`src/rtl/button_conditioner.sv`:
```
// button_conditioner: per-button 2-FF sync, debounce and one-clock press pulse.
// Define AUTO_REPEAT_EN to add auto-repeat pulses on held buttons in REPEAT_MASK.
module button_conditioner #(
   parameter int          N_BTN           = 5,
   parameter int          DEBOUNCE_CYCLES = 16,
   parameter int          REPEAT_DELAY    = 8,
   parameter int          REPEAT_PERIOD   = 4,
   parameter int unsigned REPEAT_MASK     = 5'b01111
) (
   input  logic             Clk,
   input  logic             Reset,
   input  logic [N_BTN-1:0] BtnRaw,
   output logic [N_BTN-1:0] BtnLevel,
   output logic [N_BTN-1:0] BtnPulse
);

   localparam int MAX_A = (DEBOUNCE_CYCLES > REPEAT_DELAY) ?
                          DEBOUNCE_CYCLES : REPEAT_DELAY;
   localparam int MAX_C = (MAX_A > REPEAT_PERIOD) ? MAX_A : REPEAT_PERIOD;
   localparam int CW    = $clog2(MAX_C + 1);

   localparam logic [CW-1:0] DB_LAST = CW'(DEBOUNCE_CYCLES - 1);

   localparam int S_IDLE  = 0;
   localparam int S_PRESS = 1;
   localparam int S_PULSE = 2;
   localparam int S_HELD  = 3;
   localparam int S_REL   = 4;

   typedef enum logic [4:0] {
      IDLE       = 5'b00001,
      PRESS_WAIT = 5'b00010,
      PULSE      = 5'b00100,
      HELD       = 5'b01000,
      REL_WAIT   = 5'b10000
   } state_t;

   if (DEBOUNCE_CYCLES < 2) begin : g_bad_db
      $error("DEBOUNCE_CYCLES must be at least 2");
   end
   if ((64'(REPEAT_MASK) >> N_BTN) != 64'd0) begin : g_bad_mask
      $error("REPEAT_MASK has bits beyond N_BTN");
   end

   logic [N_BTN-1:0] s1;
   logic [N_BTN-1:0] s2;
   logic [N_BTN-1:0] level_d;
   logic [N_BTN-1:0] pulse_d;

   always_ff @(posedge Clk or negedge Reset) begin
      if (!Reset) begin
         s1       <= '0;
         s2       <= '0;
         BtnLevel <= '0;
         BtnPulse <= '0;
      end else begin
         s1       <= BtnRaw;
         s2       <= s1;
         BtnLevel <= level_d;
         BtnPulse <= pulse_d;
      end
   end

   for (genvar i = 0; i < N_BTN; i++) begin : g_btn
      state_t        st;
      state_t        st_nx;
      logic [CW-1:0] cnt;
      logic [CW-1:0] cnt_nx;
      logic          rep_fire;

      always_ff @(posedge Clk or negedge Reset) begin
         if (!Reset) begin
            st  <= IDLE;
            cnt <= '0;
         end else begin
            st  <= st_nx;
            cnt <= cnt_nx;
         end
      end

      always_comb begin
         st_nx  = st;
         cnt_nx = cnt;
         unique case (1'b1)
            st[S_IDLE]: begin
               cnt_nx = '0;
               if (s2[i]) begin
                  st_nx  = PRESS_WAIT;
                  cnt_nx = CW'(1);
               end
            end
            st[S_PRESS]: begin
               if (!s2[i]) begin
                  st_nx  = IDLE;
                  cnt_nx = '0;
               end else if (cnt == DB_LAST) begin
                  st_nx  = PULSE;
                  cnt_nx = '0;
               end else begin
                  cnt_nx = cnt + CW'(1);
               end
            end
            st[S_PULSE]: begin
               st_nx  = HELD;
               cnt_nx = '0;
            end
            st[S_HELD]: begin
               if (!s2[i]) begin
                  st_nx  = REL_WAIT;
                  cnt_nx = CW'(1);
               end
            end
            st[S_REL]: begin
               if (s2[i]) begin
                  st_nx  = HELD;
                  cnt_nx = '0;
               end else if (cnt == DB_LAST) begin
                  st_nx  = IDLE;
                  cnt_nx = '0;
               end else begin
                  cnt_nx = cnt + CW'(1);
               end
            end
            default: begin
               st_nx  = IDLE;
               cnt_nx = '0;
            end
         endcase
      end

      assign level_d[i] = st[S_PULSE] | st[S_HELD] | st[S_REL];
      assign pulse_d[i] = st[S_PULSE] | rep_fire;

`ifdef AUTO_REPEAT_EN
      if (((REPEAT_MASK >> i) & 1) != 0) begin : g_rep
         logic [CW-1:0] rcnt;
         logic [CW-1:0] rep_last;
         logic          rep_armed;

         // First repeat waits the long delay, later ones the short period
         assign rep_last = rep_armed ? CW'(REPEAT_PERIOD - 1) :
                                       CW'(REPEAT_DELAY - 1);
         assign rep_fire = st[S_HELD] && (rcnt == rep_last);

         always_ff @(posedge Clk or negedge Reset) begin
            if (!Reset) begin
               rcnt      <= '0;
               rep_armed <= 1'b0;
            end else if (st[S_PULSE]) begin
               rcnt      <= '0;
               rep_armed <= 1'b0;
            end else if (rep_fire) begin
               rcnt      <= '0;
               rep_armed <= 1'b1;
            end else if (st[S_HELD]) begin
               rcnt      <= rcnt + CW'(1);
            end
         end
      end else begin : g_no_rep
         assign rep_fire = 1'b0;
      end
`else
      assign rep_fire = 1'b0;
`endif
   end

endmodule
```
`config.mk`:
```
export PLATFORM = asap7
export DESIGN_NAME = button_conditioner
export DESIGN_NICKNAME = d
export VERILOG_FILES = /design/src/rtl/button_conditioner.sv
export SDC_FILE = /design/constraint.sdc
export NUM_CORES = 1
export LEC_CHECK = 0
export BUFFER_PORTS_ARGS = -buffer_cell BUFx4_ASAP7_75t_R
export CELL_PAD_IN_SITES_DETAIL_PLACEMENT = 2
export CELL_PAD_IN_SITES_GLOBAL_PLACEMENT = 2
export CORE_AREA = 1 1 12.8 10.7
export CORNER = BC
export CTS_CLUSTER_SIZE = 24
export DETAILED_ROUTE_END_ITERATION = 7
export DIE_AREA = 0 0 13.8 11.7
export GPL_ROUTABILITY_DRIVEN = 0
export PLACE_DENSITY = 0.77
export SLEW_MARGIN = 10
export SYNTH_ARGS = -nofsm -noshare
export SYNTH_HDL_FRONTEND = slang
export SYNTH_SLANG_ARGS = --single-unit
```
`constraint.sdc`:
```
# times in ps, capacitances in fF
create_clock -name Clk -period 224 [get_ports Clk]
set_clock_uncertainty 15 [all_clocks]
set_input_delay 44.8 -clock Clk [delete_from_list [all_inputs] [get_ports Clk]]
set_output_delay 44.8 -clock Clk [all_outputs]
set_load 2 [all_outputs]
```
==> results of run 1 <==
-- placed cells by master (no fill, tap or decap) --
master,netlist,layout
DFFASRHQNx1_ASAP7_75t_R,70,70
TIEHIx1_ASAP7_75t_R,1,70
INVx1_ASAP7_75t_R,61,61
AO21x1_ASAP7_75t_R,32,32
NOR2x1_ASAP7_75t_R,30,30
BUFx4_ASAP7_75t_R,0,25
NAND2x1_ASAP7_75t_R,15,15
AND3x1_ASAP7_75t_R,13,13
OA21x2_ASAP7_75t_R,13,13
BUFx2_ASAP7_75t_R,6,13
AND2x2_ASAP7_75t_R,9,9
AND4x1_ASAP7_75t_R,9,9
OR4x1_ASAP7_75t_R,7,7
OAI21x1_ASAP7_75t_R,7,7
AOI21x1_ASAP7_75t_R,6,6
AO32x1_ASAP7_75t_R,6,6
OR2x2_ASAP7_75t_R,4,4
AO22x1_ASAP7_75t_R,4,4
OR3x1_ASAP7_75t_R,4,4
XOR2x2_ASAP7_75t_R,4,4
BUFx8_ASAP7_75t_R,0,4
BUFx3_ASAP7_75t_R,1,4
AO221x1_ASAP7_75t_R,3,3
OR3x2_ASAP7_75t_R,1,1
OR4x2_ASAP7_75t_R,1,1
OAI22x1_ASAP7_75t_R,1,1
OA211x2_ASAP7_75t_R,1,1
OR3x4_ASAP7_75t_R,1,1
AO221x2_ASAP7_75t_R,1,1
-- cell families (layout without fill, tap and decap cells) --
| kind of cell | Yosys count | count (layout) | synth area share, % |
|---|---|---|---|
| AND/OR/NAND/NOR | 94 | 94 | 18.3 |
| XOR/XNOR | 4 | 4 | 1.37 |
| other | 1 | 70 | 0.0937 |
| flip-flops | 70 | 70 | 56.8 |
| AO/OA/AOI/OAI | 74 | 74 | 16.6 |
| buffers and inverters | 68 | 107 | 6.84 |
-- worst max-delay path, cell delays in order (launching register included) --
cell and delay (ps):
DFFASRHQNx1_ASAP7_75t_R 61, INVx1_ASAP7_75t_R 25, AO21x1_ASAP7_75t_R 28, OR4x1_ASAP7_75t_R 30
AOI21x1_ASAP7_75t_R 9
-- how the worst max path moves through the flow --
stage          depth (start not counted)  slack (ps)               to            start
2_1_floorplan                          4          60   g_btn[2].st[0]  g_btn[2].cnt[0]
3_3_place_gp                           4          48  g_btn[0].cnt[2]            s2[0]
3_5_place_dp                           4          45  g_btn[0].cnt[2]            s2[0]
4_1_cts                                4          42  g_btn[0].cnt[2]            s2[0]
5_1_grt                                4          35  g_btn[0].cnt[2]            s2[0]
6_report                               4          42  g_btn[0].cnt[2]            s2[0]
-- sequential cells by signal (all words and copies together) (netlist names) --
register   count
BtnLevel       5
g_btn.st      25
g_btn.cnt     25
s2             5
s1             5
BtnPulse       5
-- metal layers --
layer | vias up | share of wire [%]
M5 | 0 | 1.6
M6 | 0 | 0
M2 | 1744 | 44
M7 | - | 0
M4 | 19 | 5.7
M1 | 1157 | -
M3 | 86 | 48
-- layout make-up --
type                    count  area, µm²  area share, %
repair buffers             31       2.78           4.99
clock buffers              15       1.76           3.16
flip-flops and latches     70       26.5           47.6
tie cells                  70       3.06           5.49
inverters                  61       2.67           4.78
multi-input cells         172       16.9           30.3
well taps                  70       2.04           3.66
-- power groups by stage --
stage / clock (µW) / sequential [µW] / combinational, µW
finish: 340 / 421 / 182
detailed placement: 0 / 429 / 178
global route: 360 / 426 / 193
global placement: 0 / 428 / 174
CTS: 349 / 422 / 182
floorplan: 0 / 413 / 160
-- through the flow --
stage	total power, µW	worst slack, ps	util (%)	std cells
6_report	944	41.5	50.1	489
3_3_place_gp	602	48.2	47.8	463
2_1_floorplan	573	60.3	-	380
5_1_grt	979	35.0	50.1	489
4_1_cts	953	41.6	50.1	489
3_5_place_dp	607	44.5	47.8	463
==> metrics.txt, run 1 <==
# TYPE chip_impl_metric gauge
chip_impl_metric{name="cap_viol_max_count",unit=""} 0
chip_impl_info{name="worst_r2r_startpoint",value="s2[0]"} 1
chip_impl_metric{name="antenna-diode-count",unit=""} 0
chip_impl_metric{name="timing_worst_slew_pin_value",unit="ps"} 93.0
chip_impl_metric{name="fraction_of_the_yosys_area_taken_by_sequential_cells",unit="%"} 56.8
chip_impl_metric{name="drc",unit=""} 0
chip_impl_metric{name="cts.repair.resized",unit=""} 0
chip_impl_metric{name="floorplan.die_area",unit="µm²"} 161
chip_impl_info{name="post_synth_most_frequent_cells",value="70 x DFFASRHQNx1_ASAP7_75t_R, 61 x INVx1_ASAP7_75t_R, 32 x AO21x1_ASAP7_75t_R"} 1
chip_impl_metric{name="cts_setup_buffers",unit=""} 0
chip_impl_metric{name="power_frac_comb",unit="%"} 19.3
chip_impl_metric{name="synthesis.instances",unit=""} 311
chip_impl_metric{name="design.core.area",unit="µm²"} 111
chip_impl_metric{name="grt_start_max_net_pins",unit=""} 48
chip_impl_metric{name="cts-root-to-sink-buffers",unit=""} 2
chip_impl_metric{name="r2r_slack",unit="ps"} 42
chip_impl_metric{name="dieWidth",unit="µm"} 13.8
chip_impl_metric{name="max_slew_margin",unit="%"} 70.9
chip_impl_metric{name="final_net_count",unit=""} 422
chip_impl_metric{name="drt_first_iter_violations",unit=""} 65
chip_impl_metric{name="drt-wirelength-per-cell",unit="µm"} 1.69
chip_impl_info{name="synthMostInstantiatedCell",value="DFFASRHQNx1_ASAP7_75t_R"} 1
chip_impl_metric{name="reg2reg_depth",unit=""} 4
chip_impl_metric{name="final_max_slew_viol_count",unit=""} 0
chip_impl_metric{name="post-route-period-util",unit="%"} 81.5
chip_impl_info{name="dominantRegCellSynth",value="DFFASRHQNx1_ASAP7_75t_R"} 1
chip_impl_metric{name="route.final.wire_length",unit="µm"} 827
chip_impl_metric{name="num_vias",unit=""} 3006
chip_impl_info{name="hold_path_class",value="primary input to asynchronous set/reset pin"} 1
chip_impl_metric{name="synth_warnings",unit=""} 1
chip_impl_metric{name="fin_hold_ws",unit="ps"} 6.97
chip_impl_metric{name="n_fill_cell",unit=""} 751
chip_impl_metric{name="synthDominantCellAreaShare",unit="%"} 56.8
chip_impl_metric{name="peakVddDrop",unit="mV"} 4.16
chip_impl_metric{name="initial_core_util",unit="%"} 42.0
chip_impl_metric{name="chipHeight",unit="µm"} 11.7
chip_impl_metric{name="drive_gt1_share",unit="%"} 19.3
chip_impl_info{name="top_usage_layer",value="M2"} 1
chip_impl_metric{name="cts_buffers",unit=""} 9
chip_impl_info{name="status",value="finished clean"} 1
chip_impl_metric{name="powerDensity",unit="mW/mm²"} 16900
chip_impl_metric{name="syn-mean-instance-area",unit="µm²"} 0.150
chip_impl_metric{name="ioPinCount",unit=""} 17
chip_impl_metric{name="p_int",unit="µW"} 640
chip_impl_info{name="cts_root_buffer",value="BUFx4_ASAP7_75t_R"} 1
chip_impl_metric{name="detailed_place.area",unit="µm²"} 53.2
chip_impl_metric{name="required_time_worst_endpoint",unit="ps"} 241
chip_impl_metric{name="power_leakage",unit="µW"} 0.0244
chip_impl_metric{name="synthArstFlopShare",unit="%"} 100
chip_impl_metric{name="ys_seq_elements",unit=""} 70
chip_impl_metric{name="finish.instance_area",unit="µm²"} 55.8
chip_impl_info{name="crit-reg2reg-capture",value="g_btn[0].cnt[2]"} 1
chip_impl_metric{name="netlist-cell-type-count",unit=""} 27
chip_impl_metric{name="setup_viol",unit=""} 0
chip_impl_metric{name="fmax",unit="GHz"} 5.48
chip_impl_metric{name="global_route_track_usage_on_m3",unit="%"} 13.3
chip_impl_metric{name="clk-insertion-delay-late",unit="ps"} 46
chip_impl_info{name="endpoint_kind",value="flop"} 1
chip_impl_metric{name="worst-endpoint-arrival",unit="ps"} 199
chip_impl_metric{name="pwr-share-clk",unit="%"} 36.1
chip_impl_info{name="startpoint_type",value="flop"} 1
chip_impl_metric{name="grt_remaining_overflow",unit=""} 0
chip_impl_metric{name="groute.usage.overall",unit="%"} 6.87
chip_impl_metric{name="wirelength_m2",unit="µm"} 363
chip_impl_metric{name="dr_wl_m3",unit="µm"} 401
chip_impl_metric{name="sum_of_negative_setup_slack",unit="ps"} 0
chip_impl_info{name="yosys.area.top_type",value="DFFASRHQNx1_ASAP7_75t_R"} 1
chip_impl_metric{name="swShare",unit="%"} 32.2
chip_impl_metric{name="cts_max_level",unit=""} 3
chip_impl_metric{name="rows",unit=""} 35
chip_impl_info{name="synth_top_cells_by_area",value="DFFASRHQNx1_ASAP7_75t_R 57%, AO21x1_ASAP7_75t_R 6.0%, INVx1_ASAP7_75t_R 5.7%"} 1
chip_impl_metric{name="grt_pass1_vias",unit=""} 3033
chip_impl_metric{name="hpwlAfterDp",unit="µm"} 603
chip_impl_metric{name="sequentialPowerShare",unit="%"} 44.7
chip_impl_metric{name="m4RoutedLength",unit="µm"} 47
chip_impl_info{name="grt_setup_unrepaired",value="false"} 1
chip_impl_metric{name="number_of_antenna_violating_nets_in_the_routed_design",unit=""} 0
chip_impl_metric{name="cts_hold_buffers",unit=""} 11
chip_impl_metric{name="hold_viol_final",unit=""} 0
chip_impl_metric{name="global_route.usage.m2",unit="%"} 15.8
chip_impl_metric{name="portBuffers",unit=""} 16
chip_impl_info{name="cts_tree",value="built"} 1
chip_impl_metric{name="clk_pin_slew",unit="ps"} 16
chip_impl_metric{name="detail_route.vias_per_cell",unit=""} 6.15
chip_impl_info{name="critPathKind",value="flop to flop"} 1
chip_impl_metric{name="total_switching_power",unit="µW"} 304
chip_impl_metric{name="fin_crit",unit="ps"} 182
chip_impl_metric{name="layout-area-overhead-vs-synth",unit="%"} 19.5
chip_impl_metric{name="global_route_wire_length_before_repair",unit="µm"} 1430
chip_impl_metric{name="cp_max_fo",unit=""} 7
chip_impl_metric{name="cts.sink_count",unit=""} 70
chip_impl_metric{name="mappedNetlistArea",unit="µm²"} 46.7
chip_impl_metric{name="first_pass_iters",unit=""} 3
chip_impl_metric{name="use_m4",unit="%"} 2.97
No activity file was read; power rests on OpenSTA's default activity.
==> run 2, diff against run 1 <==
==> constraint.sdc (replaced) <==
# times in ps, capacitances in fF
create_clock -name Clk -period 170 [get_ports Clk]
set_clock_uncertainty 15 [all_clocks]
set_input_delay 34 -clock Clk [delete_from_list [all_inputs] [get_ports Clk]]
set_output_delay 34 -clock Clk [all_outputs]
set_load 2 [all_outputs]
==> run 2 against run 1 <==
Compared with the run above: hold slack better by 3.7 ps; worst setup slack lost 36 ps; maximum frequency up 11%; critical path depth unchanged; global-route usage increased by 1.3 points; combinational power rose by 78%; sequential power up 25%; first-iteration DRC count increased by 7.7%; non-clock buffer count grew 42; via count increased by 8.5%; register-to-register slack worse by 36 ps; sequential share of layout area down 2.9 points; highest routed layer unchanged.
==> metrics.txt, run 2 (synthesis results as in run 1) <==
# TYPE chip_impl_metric gauge
chip_impl_metric{name="powerDensity",unit="mW/mm²"} 21900
chip_impl_metric{name="global_route_wire_length_before_repair",unit="µm"} 1660
chip_impl_metric{name="dr_wl_m3",unit="µm"} 530
chip_impl_metric{name="cts_max_level",unit=""} 3
chip_impl_metric{name="hold_viol_final",unit=""} 0
chip_impl_info{name="cts_root_buffer",value="BUFx4_ASAP7_75t_R"} 1
chip_impl_metric{name="max_slew_margin",unit="%"} 68.1
chip_impl_metric{name="cts.sink_count",unit=""} 70
chip_impl_metric{name="final_max_slew_viol_count",unit=""} 0
chip_impl_metric{name="setup_viol",unit=""} 0
chip_impl_metric{name="wirelength_m2",unit="µm"} 409
chip_impl_metric{name="detail_route.vias_per_cell",unit=""} 6.14
chip_impl_metric{name="drive_gt1_share",unit="%"} 26.7
chip_impl_info{name="final_cell_mix",value="70 x DFFASRHQNx1_ASAP7_75t_R, 70 x TIEHIx1_ASAP7_75t_R, 61 x INVx1_ASAP7_75t_R, 36 x BUFx3_ASAP7_75t_R, 32 x AO21x1_ASAP7_75t_R"} 1
chip_impl_metric{name="chipHeight",unit="µm"} 11.7
chip_impl_metric{name="required_time_worst_endpoint",unit="ps"} 197
chip_impl_metric{name="m4RoutedLength",unit="µm"} 50
chip_impl_info{name="cts_tree",value="built"} 1
chip_impl_metric{name="num_vias",unit=""} 3261
chip_impl_metric{name="grt_start_max_net_pins",unit=""} 28
chip_impl_metric{name="detailed_place.area",unit="µm²"} 56.3
chip_impl_info{name="startpoint_type",value="flop"} 1
chip_impl_metric{name="cp_max_fo",unit=""} 5
chip_impl_metric{name="portBuffers",unit=""} 16
chip_impl_metric{name="initial_core_util",unit="%"} 42.0
chip_impl_metric{name="final_worst_path_setup_slack",unit="ps"} 5.84
chip_impl_metric{name="ioPinCount",unit=""} 17
chip_impl_metric{name="clk_pin_slew",unit="ps"} 16
chip_impl_info{name="status",value="finished clean"} 1
chip_impl_metric{name="antenna-diode-count",unit=""} 0
chip_impl_metric{name="rows",unit=""} 35
chip_impl_metric{name="worst-endpoint-arrival",unit="ps"} 191
chip_impl_metric{name="floorplan.die_area",unit="µm²"} 161
chip_impl_metric{name="final-instance-count-excl-fill",unit=""} 531
chip_impl_info{name="layout_top_registers",value="g_btn.cnt x25, g_btn.st x25"} 1
chip_impl_metric{name="groute.usage.overall",unit="%"} 8.20
chip_impl_info{name="grt_setup_unrepaired",value="true"} 1
chip_impl_metric{name="timing_worst_slew_pin_value",unit="ps"} 102
chip_impl_metric{name="p_total",unit="µW"} 1300
chip_impl_metric{name="peakVddDrop",unit="mV"} 5.55
chip_impl_metric{name="drt_first_iter_violations",unit=""} 70
chip_impl_metric{name="power_leakage",unit="µW"} 0.0283
chip_impl_metric{name="pre_cts_ws",unit="ps"} 9.28
chip_impl_metric{name="grt_pass1_vias",unit=""} 3273
chip_impl_metric{name="finish.instance_area",unit="µm²"} 59.4
chip_impl_metric{name="route.final.wire_length",unit="µm"} 1010
chip_impl_info{name="hold_path_class",value="primary input to asynchronous set/reset pin"} 1
chip_impl_metric{name="dieWidth",unit="µm"} 13.8
chip_impl_metric{name="first_pass_iters",unit=""} 3
chip_impl_metric{name="post-route-period-util",unit="%"} 96.6
chip_impl_metric{name="hpwlAfterDp",unit="µm"} 687
chip_impl_info{name="endpoint_kind",value="flop"} 1
chip_impl_metric{name="cts-root-to-sink-buffers",unit=""} 2
chip_impl_metric{name="cap_viol_max_count",unit=""} 0
chip_impl_metric{name="cts_buffers",unit=""} 9
chip_impl_metric{name="final_net_count",unit=""} 464
chip_impl_metric{name="design.core.area",unit="µm²"} 111
chip_impl_metric{name="fmax",unit="GHz"} 6.09
chip_impl_metric{name="placedCellCount",unit=""} 497
chip_impl_metric{name="drt-wirelength-per-cell",unit="µm"} 1.90
chip_impl_info{name="critPathKind",value="flop to flop"} 1
chip_impl_metric{name="number_of_antenna_violating_nets_in_the_routed_design",unit=""} 0
chip_impl_metric{name="grt_remaining_overflow",unit=""} 0
chip_impl_metric{name="layout-area-overhead-vs-synth",unit="%"} 27.3
chip_impl_metric{name="fin_crit",unit="ps"} 164
chip_impl_metric{name="drc",unit=""} 0
chip_impl_metric{name="clk-insertion-delay-late",unit="ps"} 47
## run 2: cell count changes in the layout (fill, tap and decap cells not counted), sizes merged
cell and change:
BUF +42
## run 2: final timing paths
check	startpoint	slack [ps]	cells past startpoint	endpoint
max	g_btn[4].cnt[0]	6	4	g_btn[4].cnt[1]
min	Reset	11	4	g_btn[1].st[0]
max reg2reg	g_btn[4].cnt[0]	6	4	g_btn[4].cnt[1]
min reg2reg	s1[2]	15	1	s2[2]
max in group asynchronous	Reset	63	5	g_btn[0].cnt[2]
min in group Clk	BtnRaw[1]	11	4	s1[1]
## run 2: what timing repair did
item	4_1_cts	5_1_grt
hold endpoints to repair	37	0
endpoints found under the setup margin	0	1
setup buffers	0	0
gates resized for setup	0	1
hold buffers	19	0
## run 2: per-layer routing
metal	global-route usage, %	share of wire, %	vias up
M4	2.58	5.0	18
M7	0	0	-
M2	17.8	41	1915
M6	0	0	0
M5	2.24	1.9	0
M3	17.4	53	87
M1	-	-	1241
## run 2: layout make-up
type / count / area [µm²]
tie cells: 70 / 3.06
fillers: 787 / 51.8
flip-flops and latches: 70 / 26.5
clock buffers: 15 / 1.72
well taps: 70 / 2.04
repair buffers: 73 / 6.47
multi-input cells: 172 / 16.9
inverters: 61 / 2.67
## run 2: critical path, stage by stage, from the launching register on
cell and delay (ps):
DFFASRHQNx1_ASAP7_75t_R 55, OR4x1_ASAP7_75t_R 33, OR2x2_ASAP7_75t_R 20, AO21x1_ASAP7_75t_R 16, AO32x1_ASAP7_75t_R 20
## run 2: report_power, final
group          switching (µW)  internal (µW)
logic                     158            166
clock network             211            240
registers                53.9            471
total                     423            877
## run 2: per-stage QoR
stage                     utilization, %  TNS [ps]  hold slack (ps)
after floorplan                        -         0            -6.79
after global placement              50.6         0             15.9
after detailed placement            50.6         0             16.6
after CTS                           53.4         0             8.10
after global routing                53.4    -0.425             8.31
final                               53.4         0             10.7
==> run 3, diff against run 2 <==
==> config.mk (replaced) <==
export PLATFORM = asap7
export DESIGN_NAME = button_conditioner
export DESIGN_NICKNAME = d
export VERILOG_FILES = /design/src/rtl/button_conditioner.sv
export SDC_FILE = /design/constraint.sdc
export NUM_CORES = 1
export LEC_CHECK = 0
export ABC_AREA = 1
export BUFFER_PORTS_ARGS = -buffer_cell BUFx2_ASAP7_75t_R
export CELL_PAD_IN_SITES_DETAIL_PLACEMENT = 2
export CELL_PAD_IN_SITES_GLOBAL_PLACEMENT = 2
export CORE_AREA = 1 1 13.2 11
export CORNER = BC
export CTS_CLUSTER_SIZE = 24
export DETAILED_ROUTE_END_ITERATION = 7
export DIE_AREA = 0 0 14.2 12
export GPL_ROUTABILITY_DRIVEN = 0
export PLACE_DENSITY = 0.76
export SLEW_MARGIN = 10
export SYNTH_ARGS = -nofsm -noshare
export SYNTH_HDL_FRONTEND = slang
export SYNTH_SLANG_ARGS = --single-unit
==> run 3 against run 2 <==
Compared with the run above: critical path depth is 1 higher; core utilization is 1.6 points lower; total power is 0.68% lower; register-to-register slack hardly changed; synthesized area is 6.4% higher; critical endpoint is now g_btn[2].cnt[3]; largest cell class unchanged; largest power group unchanged.
==> metrics.txt, run 3 <==
# TYPE chip_impl_metric gauge
chip_impl_info{name="status",value="finished clean"} 1
chip_impl_metric{name="n_fill_cell",unit=""} 794
chip_impl_metric{name="grt_start_max_net_pins",unit=""} 18
chip_impl_info{name="post_synth_most_frequent_cells",value="70 x DFFASRHQNx1_ASAP7_75t_R, 46 x INVx1_ASAP7_75t_R, 42 x NAND2x1_ASAP7_75t_R"} 1
chip_impl_info{name="grt_setup_unrepaired",value="false"} 1
chip_impl_metric{name="finish.instance_area",unit="µm²"} 61.2
chip_impl_metric{name="hpwlAfterDp",unit="µm"} 666
chip_impl_info{name="cts_tree",value="built"} 1
chip_impl_metric{name="r2r_slack",unit="ps"} 4
chip_impl_info{name="synthMostInstantiatedCell",value="DFFASRHQNx1_ASAP7_75t_R"} 1
chip_impl_info{name="startpoint_type",value="flop"} 1
chip_impl_metric{name="setup_viol",unit=""} 0
chip_impl_metric{name="route.final.wire_length",unit="µm"} 874
chip_impl_metric{name="number_of_antenna_violating_nets_in_the_routed_design",unit=""} 0
chip_impl_metric{name="drt_first_iter_violations",unit=""} 44
chip_impl_metric{name="portBuffers",unit=""} 16
chip_impl_info{name="endpoint_kind",value="flop"} 1
chip_impl_metric{name="detail_route.vias_per_cell",unit=""} 5.71
chip_impl_metric{name="drc",unit=""} 0
chip_impl_metric{name="grt_pass1_vias",unit=""} 3132
chip_impl_metric{name="ioPinCount",unit=""} 17
chip_impl_metric{name="initial_core_util",unit="%"} 42.1
chip_impl_metric{name="drt-wirelength-per-cell",unit="µm"} 1.64
chip_impl_metric{name="peakVddDrop",unit="mV"} 5.46
chip_impl_metric{name="first_pass_iters",unit=""} 3
chip_impl_info{name="yosys.area.top_type",value="DFFASRHQNx1_ASAP7_75t_R"} 1
chip_impl_metric{name="clk_pin_slew",unit="ps"} 16
chip_impl_metric{name="required_time_worst_endpoint",unit="ps"} 186
chip_impl_metric{name="powerDensity",unit="mW/mm²"} 21100
chip_impl_metric{name="synthDominantCellAreaShare",unit="%"} 53.4
chip_impl_metric{name="global_route_wire_length_before_repair",unit="µm"} 1510
chip_impl_metric{name="floorplan.die_area",unit="µm²"} 170
chip_impl_metric{name="hold_viol_final",unit=""} 0
chip_impl_metric{name="cts_max_level",unit=""} 3
chip_impl_metric{name="cp_max_fo",unit=""} 7
chip_impl_metric{name="critPathMaxStageDelay",unit="ps"} 62
chip_impl_metric{name="ys_seq_elements",unit=""} 70
chip_impl_metric{name="rows",unit=""} 36
chip_impl_metric{name="sum_of_negative_setup_slack",unit="ps"} 0
chip_impl_metric{name="dieWidth",unit="µm"} 14.2
chip_impl_info{name="cts_root_buffer",value="BUFx4_ASAP7_75t_R"} 1
chip_impl_metric{name="layout-area-overhead-vs-synth",unit="%"} 23.2
chip_impl_metric{name="post-route-period-util",unit="%"} 97.4
chip_impl_info{name="layout_top_registers",value="g_btn.cnt x25, g_btn.st x25"} 1
chip_impl_info{name="final_cell_mix",value="70 x DFFASRHQNx1_ASAP7_75t_R, 70 x TIEHIx1_ASAP7_75t_R, 46 x INVx1_ASAP7_75t_R, 42 x NAND2x1_ASAP7_75t_R, 39 x BUFx2_ASAP7_75t_R"} 1
chip_impl_metric{name="fin_crit",unit="ps"} 166
chip_impl_info{name="crit_path_top_delay_cell",value="DFFASRHQNx1_ASAP7_75t_R"} 1
chip_impl_metric{name="fmax",unit="GHz"} 6.04
chip_impl_metric{name="timing_worst_slew_pin_value",unit="ps"} 53.4
chip_impl_metric{name="synthArstFlopShare",unit="%"} 100
chip_impl_metric{name="synthesis.instances",unit=""} 318
chip_impl_metric{name="num_vias",unit=""} 3046
chip_impl_info{name="synth_top_cells_by_area",value="DFFASRHQNx1_ASAP7_75t_R 53%, NAND2x1_ASAP7_75t_R 7.4%, NOR2x1_ASAP7_75t_R 5.8%"} 1
chip_impl_info{name="critPathKind",value="flop to flop"} 1
chip_impl_metric{name="synth_warnings",unit=""} 1
chip_impl_metric{name="cap_viol_max_count",unit=""} 0
chip_impl_metric{name="design.core.area",unit="µm²"} 118
chip_impl_metric{name="mappedNetlistArea",unit="µm²"} 49.7
chip_impl_metric{name="groute.usage.overall",unit="%"} 6.96
chip_impl_info{name="cpLargestDelayFamily",value="flip-flops"} 1
chip_impl_metric{name="final_net_count",unit=""} 463
chip_impl_metric{name="cts_buffers",unit=""} 9
chip_impl_metric{name="max_slew_margin",unit="%"} 83.3
chip_impl_metric{name="fraction_of_the_yosys_area_taken_by_sequential_cells",unit="%"} 53.4
chip_impl_metric{name="cts-root-to-sink-buffers",unit=""} 2
chip_impl_metric{name="antenna-diode-count",unit=""} 0
chip_impl_metric{name="chipHeight",unit="µm"} 12
chip_impl_metric{name="clk-insertion-delay-late",unit="ps"} 46
chip_impl_metric{name="netlist-cell-type-count",unit=""} 28
chip_impl_metric{name="syn-mean-instance-area",unit="µm²"} 0.156
chip_impl_info{name="crit_chain",value="NOR2x2, INVx4, NAND3x1, NAND2x1, AOI21x1"} 1
chip_impl_metric{name="worst-endpoint-arrival",unit="ps"} 182
chip_impl_metric{name="power_leakage",unit="µW"} 0.0279
chip_impl_info{name="hold_path_class",value="primary input to flop"} 1
chip_impl_metric{name="postLayoutCoreUtil",unit="%"} 51.8
chip_impl_metric{name="critical_path_buf_inv_count",unit=""} 1
chip_impl_metric{name="detailed_place.area",unit="µm²"} 58.1
chip_impl_metric{name="drive_gt1_share",unit="%"} 27.8
chip_impl_info{name="dominantRegCellSynth",value="DFFASRHQNx1_ASAP7_75t_R"} 1
chip_impl_metric{name="grt_remaining_overflow",unit=""} 0
chip_impl_metric{name="final_max_slew_viol_count",unit=""} 0
chip_impl_metric{name="cts.sink_count",unit=""} 70
## run 3: final timing paths
check / startpoint / end / cells past startpoint
hold / removal: BtnRaw[0] / s1[0] / 4
setup / recovery: s2[2] / g_btn[2].cnt[3] / 5
min in group asynchronous: Reset / g_btn[3].cnt[1] / 4
max in group asynchronous: Reset / g_btn[2].st[2] / 5
hold reg to reg: s1[0] / s2[0] / 1
setup reg to reg: s2[2] / g_btn[2].cnt[3] / 5
## run 3: worst register-to-register path, stage by stage (launching register included)
cell and delay, ps:
DFFASRHQNx1_ASAP7_75t_R 62, NOR2x2_ASAP7_75t_R 29, INVx4_ASAP7_75t_R 10, NAND3x1_ASAP7_75t_R 15, NAND2x1_ASAP7_75t_R 9, AOI21x1_ASAP7_75t_R 10
## run 3: cells by family (layout without fill, tap and decap cells)
group	Yosys count	in the layout	synth area share, %
DFF	70	70	53.4
and+or+nand+nor	113	113	22.6
xor gates and xnor gates	6	6	1.97
buffers and inverters	60	134	6.28
AOI/OAI and AO/OA	68	68	15.7
other	1	70	0.0880
## run 3: power breakdown
| group | switching (µW) | internal (µW) | leakage, µW |
|---|---|---|---|
| logic | 172 | 151 | 0.0192 |
| registers | 60.3 | 474 | 0.00743 |
| clock network | 205 | 229 | 0.00128 |
| total | 437 | 854 | 0.0279 |
## run 3: area by class of cell
type / instances / area (µm²) / area share, %
tie: 70 / 3.06 / 5.00
tap: 72 / 2.10 / 3.43
inverter: 58 / 2.83 / 4.62
timing repair buffer: 60 / 4.99 / 8.15
multi-input combinational: 187 / 20.0 / 32.7
sequential: 70 / 26.5 / 43.4
clock buffer: 16 / 1.69 / 2.76
## run 3: per-layer routing
layer	track usage, %	vias to the layer above	wire, µm
M4	2.16	20	38
M7	0	-	0
M3	13.7	75	444
M2	16.3	1751	369
M1	-	1200	-
M6	0	0	0
M5	2.01	0	21
## run 3: stage by stage
step           setup WS (ps)  hold slack, ps  cells  total power [µW]
2_1_floorplan           11.3           -6.79    387               788
3_3_place_gp            10.5            15.9    498               850
3_5_place_dp            7.84            16.4    498               855
4_1_cts                 3.79            4.27    532              1300
5_1_grt                0.503            4.92    533              1340
6_report                4.38            7.13    533              1290
## run 3: repair_timing
| item | CTS | global route |
|---|---|---|
| endpoints found under the setup margin | 0 | 2 |
| resized for setup | 0 | 0 |
| hold buffers | 18 | 0 |
| setup buffers | 0 | 1 |
| hold endpoints to repair | 58 | 0 |
